File: src/rtl/rr_octal_arbiter_pkg.sv
// rtl/rr_octal_arbiter_pkg.sv - shared constants, FSM encoding and round-robin pick function
package rr_octal_arbiter_pkg;

    localparam int NUM_REQ = 8;
    localparam int IDX_W   = 3;

    typedef enum logic {
        ST_IDLE  = 1'b0,
        ST_GRANT = 1'b1
    } state_t;

    // One-hot of the first set request at or above ptr, wrapping 7 -> 0.
    function automatic logic [NUM_REQ-1:0] rr_pick(
        input logic [NUM_REQ-1:0] req,
        input logic [IDX_W-1:0]   ptr
    );
        logic [NUM_REQ-1:0] pick;
        logic               found;
        logic [IDX_W-1:0]   idx;
        pick  = '0;
        found = 1'b0;
        for (int i = 0; i < NUM_REQ; i++) begin
            idx = ptr + IDX_W'(i);
            if (!found && req[idx]) begin
                pick[idx] = 1'b1;
                found     = 1'b1;
            end
        end
        return pick;
    endfunction

endpackage

File: src/rtl/octal_binary.sv
// rtl/octal_binary.sv - one-hot (8 bit) to 3-bit binary index encoder; zero input gives 0
module octal_binary (
    input  logic [7:0] oct,
    output logic [2:0] bin
);

    assign bin[0] = oct[1] | oct[3] | oct[5] | oct[7];
    assign bin[1] = oct[2] | oct[3] | oct[6] | oct[7];
    assign bin[2] = oct[4] | oct[5] | oct[6] | oct[7];

endmodule

File: src/rtl/rr_octal_arbiter.sv
// rtl/rr_octal_arbiter.sv - eight-way round-robin arbiter with held grants and optional hold timeout
module rr_octal_arbiter
    import rr_octal_arbiter_pkg::*;
#(
    parameter int HOLD_MAX = 15
) (
    input  logic                 clk,
    input  logic                 rst,
    input  logic [NUM_REQ-1:0]   req,
    input  logic                 done,
    output logic [NUM_REQ-1:0]   gnt,
    output logic [IDX_W-1:0]     gnt_bin,
    output logic                 gnt_valid,
    output logic                 timeout
);

    localparam int                CNT_W     = (HOLD_MAX > 0) ? $clog2(HOLD_MAX + 1) : 1;
    localparam bit                TIMER_EN  = (HOLD_MAX != 0);
    localparam logic [CNT_W-1:0]  HOLD_LAST = CNT_W'((HOLD_MAX > 0) ? HOLD_MAX - 1 : 0);

    state_t               r_state;
    logic [IDX_W-1:0]     r_ptr;
    logic [CNT_W-1:0]     r_hold_cnt;
    logic [NUM_REQ-1:0]   r_gnt;
    logic                 r_timeout;

    state_t               w_state_next;
    logic [IDX_W-1:0]     w_ptr_next;
    logic [CNT_W-1:0]     w_cnt_next;
    logic [NUM_REQ-1:0]   w_gnt_next;
    logic                 w_timeout_next;
    logic [IDX_W-1:0]     w_gnt_bin;
    logic                 w_rel_user;
    logic                 w_rel_timer;

    octal_binary u_octal_binary (
        .oct (r_gnt),
        .bin (w_gnt_bin)
    );

    // A user release (done or dropped request) masks the timeout pulse.
    assign w_rel_user  = done | ~(|(req & r_gnt));
    assign w_rel_timer = TIMER_EN && (r_hold_cnt == HOLD_LAST);

    always_comb begin
        w_state_next   = r_state;
        w_ptr_next     = r_ptr;
        w_cnt_next     = r_hold_cnt;
        w_gnt_next     = r_gnt;
        w_timeout_next = 1'b0;
        case (r_state)
            ST_IDLE: begin
                if (|req) begin
                    w_gnt_next   = rr_pick(req, r_ptr);
                    w_cnt_next   = '0;
                    w_state_next = ST_GRANT;
                end
            end
            ST_GRANT: begin
                if (w_rel_user || w_rel_timer) begin
                    w_gnt_next     = '0;
                    w_cnt_next     = '0;
                    w_ptr_next     = w_gnt_bin + IDX_W'(1);
                    w_timeout_next = w_rel_timer & ~w_rel_user;
                    w_state_next   = ST_IDLE;
                end else begin
                    w_cnt_next = r_hold_cnt + CNT_W'(1);
                end
            end
            default: w_state_next = ST_IDLE;
        endcase
    end

    always_ff @(posedge clk) begin
        if (rst) begin
            r_state    <= ST_IDLE;
            r_ptr      <= '0;
            r_hold_cnt <= '0;
            r_gnt      <= '0;
            r_timeout  <= 1'b0;
        end else begin
            r_state    <= w_state_next;
            r_ptr      <= w_ptr_next;
            r_hold_cnt <= w_cnt_next;
            r_gnt      <= w_gnt_next;
            r_timeout  <= w_timeout_next;
        end
    end

    assign gnt       = r_gnt;
    assign gnt_bin   = w_gnt_bin;
    assign gnt_valid = |r_gnt;
    assign timeout   = r_timeout;

endmodule
File: config.mk
export PLATFORM = ihp-sg13g2
export DESIGN_NAME = rr_octal_arbiter
export DESIGN_NICKNAME = d
export VERILOG_FILES = /design/src/rtl/rr_octal_arbiter_pkg.sv /design/src/rtl/octal_binary.sv /design/src/rtl/rr_octal_arbiter.sv
export SDC_FILE = /design/constraint.sdc
export NUM_CORES = 1
export LEC_CHECK = 0
export BUFFER_PORTS_ARGS = -buffer_cell sg13g2_buf_1
export CAP_MARGIN = 20
export CORE_MARGIN = 35
export CORE_UTILIZATION = 55
export DETAILED_ROUTE_END_ITERATION = 8
export PLACE_DENSITY_LB_ADDON = 0.15
export SLEW_MARGIN = 25
export SYNTH_ARGS = -nofsm -noshare
export SYNTH_HDL_FRONTEND = slang
export SYNTH_SLANG_ARGS = --single-unit
File: constraint.sdc
create_clock -name clk -period 1.75 [get_ports clk]
set_clock_uncertainty 0.2 [all_clocks]
set_input_delay 0.4375 -clock clk [delete_from_list [all_inputs] [get_ports clk]]
set_output_delay 0.4375 -clock clk [all_outputs]
set_load 0.1 [all_outputs]
==> reports/results.ini, run 1 <==
[clocking]
cts_tree = built
cts_root_buffer = buf_4
htree_levels = 2
clk_path_buf_depth = 2
holdBufCountCts = 0
worstSkewPairLatency_ns = 0.19
clk_pin_slew_ns = 0.04
cts_buffers = 5
cts.sinks = 17

[pwr]
power.switching_mw = 0.512
power.total_mw = 1.46
p_leak_nw = 121
p_int_mw = 0.951
irDropWorstVdd_mv = 4.33
power_density_mw_per_mm2 = 313
p_seq_share_pct = 39.2
clkPwrFrac_pct = 14.2
combPwrFrac_pct = 46.7
switching_share_pct = 35.0

[cells_and_area]
utilization_pct = 75.6
final_cell_area_mm2 = 0.00466
syn_to_final_growth_pct = 27.0
layout_commonest_cell = buf_1
drive_gt1_share_pct = 12.9
layout_common_cells = 83 x buf_1, 29 x nor2_1, 26 x nand2_1, 19 x buf_2
diodes = 0
finalNetCount = 398
fin_cells = 388

[synthesis]
synth_flop_cell = dfrbpq_1
ys_ff_latch = 17
synth_cell_types = 32
syn_area_per_cell_um2 = 13.5
yosysSeqAreaShare_pct = 22.7
syn_area_mm2 = 0.00367
synthCells = 273
ys_warn_count = 1

[status]
violations = setup timing
status = finished with violations

[timing]
timing.setup.tns_ns = -0.00422
fin_crit_sh_pct = 100
hold_viol_final = 0
setup_viol = 1
slew_viol_final = 0
postLayoutSetupSlackWorst_ns = -0.00422
drv_fanout = 0
relSlewSlack_pct = 82.6
tightest_slew_ns = 0.437
rsz0062_at_grt = yes
fin_crit_ns = 1.75
whs_ns = 0.145
fmax_mhz = 570

[routing]
wl_um = 9260
first_iter_violations = 165
drc = 0
avgViaCountPerCell = 6.32
detail-route-antenna-nets = 0
firstDrtPassIters = 4
via_count = 2454
wl_per_cell_um = 23.9

[placed_design]
placed_cells = 373
gp_congestion = 0.488
portBuffers = 23
dpl.hpwl_um = 7660
postPlaceCellArea_mm2 = 0.00436
place_ws_ns = -0.242

[critical_path]
worstSetupStartpointType = register
end_kind = register
critPathArrivalTime_ns = 1.62
cp.required_ns = 1.61
critical_path_class = register to register
path_max_fanout = 7

[hold_path]
hold_path_class = register to register

[run]
drv_cap = 0

[die]
rows = 20
initial_core_util_pct = 59.5
chipHeight_um = 152
coreArea_mm2 = 0.00617
die_w_um = 152
tap_cells = 0
dieArea_mm2 = 0.0230
ios = 24

[grt]
grt_pass1_vias = 2290
overflow = 0
track_usage_pct = 5.15
antenna_found_initial = 0
grt_max_degree = 9
grt_first_pass_wirelength_um = 14200

-- timing repair --
item | 4_1_cts | 5_1_grt
pin swaps | 3 | 8
resized for setup | 14 | 20
setup buffers | 3 | 5
endpoints found under the setup margin | 7 | 9
-- layout make-up --
class / count / area (um^2)
Multi-Input combinational cell: 221 / 2540
Sequential cell: 17 / 836
Clock inverter: 3 / 16.3
Clock buffer: 5 / 72.6
Timing Repair Buffer: 114 / 1010
Fill cell: 291 / 1500
Tie cell: 17 / 123
Inverter: 11 / 63.5
-- power groups by stage --
stage	combinational, mW	clock, mW	sequential [mW]
2_1_floorplan	0.463	0	0.604
3_3_place_gp	0.613	0	0.574
3_5_place_dp	0.621	0	0.575
4_1_cts	0.638	0.211	0.571
5_1_grt	0.729	0.231	0.574
6_report	0.683	0.207	0.573
-- flip-flops by register name, indices dropped and copies added, names as in the netlist --
signal	count
gnt	8
timeout	1
r_ptr	3
r_state	1
r_hold_cnt	4
-- cell usage after synthesis (all sizes together), types with 4 or more instances --
cell | number | area share [%]
nand2 | 29 | 5.7
nor2 | 29 | 5.7
buf | 23 | 7.7
mux2 | 19 | 9.4
o21ai | 18 | 4.4
a21oi | 17 | 4.3
dfrbpq | 17 | 23
nand3 | 15 | 3.7
and2 | 13 | 3.2
a22oi | 12 | 3.5
inv | 11 | 1.6
nor4 | 9 | 2.7
mux4 | 8 | 8.3
nand4 | 8 | 2.4
a221oi | 7 | 2.8
a21o | 6 | 2.1
nand2b | 5 | 1.2
nor3 | 5 | 1.2
xnor2 | 5 | 2.0
nor2b | 4 | 0.99
-- worst paths after layout --
kind | from | end | slack, ns | cells after the start
max | r_ptr[1]$_SDFFE_PP0P_ | gnt[0]$_SDFFE_PP0P_ | -0.004 | 11
min | r_state$_SDFF_PP0_ | timeout$_SDFF_PP0_ | 0.14 | 2
max reg2reg | r_ptr[1]$_SDFFE_PP0P_ | gnt[0]$_SDFFE_PP0P_ | -0.004 | 11
min reg2reg | r_state$_SDFF_PP0_ | timeout$_SDFF_PP0_ | 0.14 | 2
-- logic make-up (layout without fill, tap and decap cells) --
logic type	Yosys count	count (layout)	synth area share, %
other	1	17	0.198
AND/OR/NAND/NOR	128	128	30.5
flip-flops	17	17	22.7
AO/OA/AOI/OAI	60	60	17.2
buffers and inverters	34	133	9.34
multiplexers	27	27	17.7
XOR/XNOR	6	6	2.37
-- critical path: stages, from the launching register on --
cell,delay [ns]
dfrbpq_2,0.22
buf_8,0.10
buf_1,0.07
mux2_1,0.19
a21oi_2,0.09
nand2_2,0.08
buf_2,0.12
a21oi_2,0.11
buf_2,0.12
nand4_1,0.13
and4_1,0.11
o21ai_1,0.07
-- metal layers --
layer	wire, um	part of all wire, %	track usage, %
Metal2	4550	49	12.6
Metal3	4130	45	8.44
Metal4	558	6.0	0
Metal5	24	0.26	0
(Power assumes the default switching activity.)
==> run 2, diff against run 1 <==
==> constraint.sdc (replaced) <==
create_clock -name clk -period 1.87 [get_ports clk]
set_clock_uncertainty 0.2 [all_clocks]
set_input_delay 0.4675 -clock clk [delete_from_list [all_inputs] [get_ports clk]]
set_output_delay 0.4675 -clock clk [all_outputs]
set_load 0.1 [all_outputs]
==> run 2 against run 1 <==
Against the previous run:
- the flow now finishes without violations
- combinational power is 12% lower
- routed wire length is 0.64% higher
- power fell by 9.2%
- critical path type is now register to output pin
- highest routed layer unchanged
==> reports/results.ini, run 2 (synthesis results as in run 1) <==
[hold_path]
min_to = r_state$_SDFF_PP0_  ; was timeout$_SDFF_PP0_
min_path_cells = 1  ; was 2
hold_start = r_state$_SDFF_PP0_  ; unchanged
hold_path_class = register to register  ; unchanged

[cells_and_area]
final_cell_area_mm2 = 0.00446  ; was 0.00466 mm^2
drive_gt1_share_pct = 9.81  ; was 12.9%
syn_to_final_growth_pct = 21.5  ; was 27.0%
largest_reg_flops = 8  ; unchanged
layout_common_cells = 74 x buf_1, 29 x nand2_1, 29 x nor2_1, 22 x buf_2, 19 x mux2_1  ; was 83 x buf_1, 29 x nor2_1, 26 x nand2_1, 19 x buf_2
diodes = 0  ; unchanged
utilization_pct = 72.4  ; was 75.6%
layout_commonest_cell = buf_1  ; unchanged
finalNetCount = 387  ; was 398

[clocking]
cts_tree = built  ; unchanged
cts_root_buffer = buf_4  ; unchanged
cts_buffers = 5  ; unchanged
clk_pin_slew_ns = 0.04  ; about the same
cts.sinks = 17  ; unchanged
worstSkewPairLatency_ns = 0.19  ; about the same
holdBufCountCts = 0  ; unchanged
clk_path_buf_depth = 2  ; unchanged
htree_levels = 2  ; unchanged

[grt]
grt_first_pass_wirelength_um = 14900  ; was 14200 um
antenna_found_initial = 0  ; unchanged
grt_max_degree = 9  ; unchanged
gr-usage-metal3_pct = 8.55  ; was 8.44%
grt_pass1_vias = 2356  ; was 2290
overflow = 0  ; unchanged
grt_util_metal2_pct = 13.3  ; was 12.6%
top_usage_layer = Metal2  ; unchanged
track_usage_pct = 5.35  ; was 5.15%
grtUsagemetal4_pct = 0  ; unchanged

[timing]
relSlewSlack_pct = 82.6  ; about the same
fin_crit_ns = 1.80
fmax_mhz = 557
hold_viol_final = 0  ; unchanged
postLayoutSetupSlackWorst_ns = 0.0744  ; was -0.00422 ns
slew_viol_final = 0  ; unchanged
fin_crit_sh_pct = 96.0
drv_fanout = 0  ; unchanged
tightest_slew_ns = 0.436  ; was 0.437 ns
setup_viol = 0  ; was 1

[critical_path]
reg2reg_depth = 10  ; was 11
r2r_start = r_ptr[0]$_SDFFE_PP0P_  ; was r_ptr[1]$_SDFFE_PP0P_
critPathArrivalTime_ns = 1.13  ; was 1.62 ns
end_kind = output pin  ; was register
worstSetupStartpointType = register  ; unchanged
cp_slowest_stage_delay_ns = 0.31  ; was 0.22 ns
critical_path_class = register to output pin  ; was register to register
crit_chain = nor4_1, nand2_1, buf_1  ; was buf_8, buf_1, mux2_1, a21oi_2, nand2_2, buf_2, a21oi_2, buf_2, nand4_1, and4_1, o21ai_1
worst_path_max_delay_cell = buf_1  ; was dfrbpq_2
cp.required_ns = 1.20  ; was 1.61 ns
timing.rr.end = gnt[5]$_SDFFE_PP0P_  ; was gnt[0]$_SDFFE_PP0P_
path_max_fanout = 6  ; was 7
r2r_setup_slack_ns = 0.10  ; was -0.004 ns

[status]
status = finished, final reports clean  ; was finished with violations

[die]
chipHeight_um = 152  ; unchanged
ios = 24  ; unchanged
die_w_um = 152  ; unchanged
dieArea_mm2 = 0.0230  ; unchanged
initial_core_util_pct = 59.5  ; unchanged
rows = 20  ; unchanged
coreArea_mm2 = 0.00617  ; unchanged
tap_cells = 0  ; unchanged

[routing]
wl_um = 9320  ; was 9260 um
drc = 0  ; unchanged
firstDrtPassIters = 5  ; was 4
wl_per_cell_um = 24.7  ; was 23.9 um
first_iter_violations = 190  ; was 165
via_count = 2433  ; was 2454
avgViaCountPerCell = 6.45  ; was 6.32
detail-route-antenna-nets = 0  ; unchanged

[placed_design]
portBuffers = 23  ; unchanged
dpl.hpwl_um = 7790  ; was 7660 um
gp_congestion = 0.496  ; was 0.488
postPlaceCellArea_mm2 = 0.00432  ; was 0.00436 mm^2
place_ws_ns = -0.169  ; was -0.242 ns

[run]
drv_cap = 0  ; unchanged

[pwr]
power_density_mw_per_mm2 = 298  ; was 313 mW/mm^2
p_leak_nw = 127  ; was 121 nW
irDropWorstVdd_mv = 2.51  ; was 4.33 mV

[run 2: final cells by class]
cell class	instances	area, um^2
Tie cell	17	123
Inverter	11	59.9
Sequential cell	17	836
Fill cell	326	1710
Multi-Input combinational cell	221	2490
Timing Repair Buffer	103	865
Clock inverter	3	16.3
Clock buffer	5	72.6
[run 2: worst max path at each step]
stage                               start                  end
finish                gnt[7]$_SDFFE_PP0P_            gnt_valid
global route          gnt[7]$_SDFFE_PP0P_            gnt_valid
CTS                 r_ptr[0]$_SDFFE_PP0P_  gnt[0]$_SDFFE_PP0P_
detailed placement                 req[0]  gnt[0]$_SDFFE_PP0P_
global placement                   req[0]  gnt[0]$_SDFFE_PP0P_
floorplan                          req[6]  gnt[2]$_SDFFE_PP0P_
[run 2: routing by layer]
metal   share of wire (%)  routed length (um)  vias to the layer above
Metal5               0.68                  63                        -
Metal4                6.5                 609                        6
Metal3                 44                4060                      138
Metal2                 49                4590                     1090
Metal1                  -                   -                     1199
[run 2: report_power, final]
part	total, mW	internal, mW	switching (mW)
registers	0.536	0.517	0.0187
logic	0.598	0.241	0.357
clock network	0.195	0.103	0.0916
[run 2: worst max-delay path, delay by kind of cell (launching register included)]
family                 cells  cell delay [ns]
buffers and inverters      1             0.31
flip-flops                 1             0.23
AND/OR/NAND/NOR            2             0.39
[run 2: what timing repair did]
| item | in CTS | in global routing |
|---|---|---|
| setup buffers | 0 | 1 |
| endpoints found under the setup margin | 0 | 9 |
| resized for setup | 0 | 18 |
[run 2: through the flow]
step	power [mW]	hold slack [ns]	TNS (ns)	std cells
final	1.33	0.141	0	377
after global routing	1.39	0.169	-0.00114	377
after CTS	1.31	0.138	0	376
after detailed placement	1.11	0.125	-1.16	368
after global placement	1.11	0.124	-0.954	368
after floorplan	0.981	0.0993	0	289
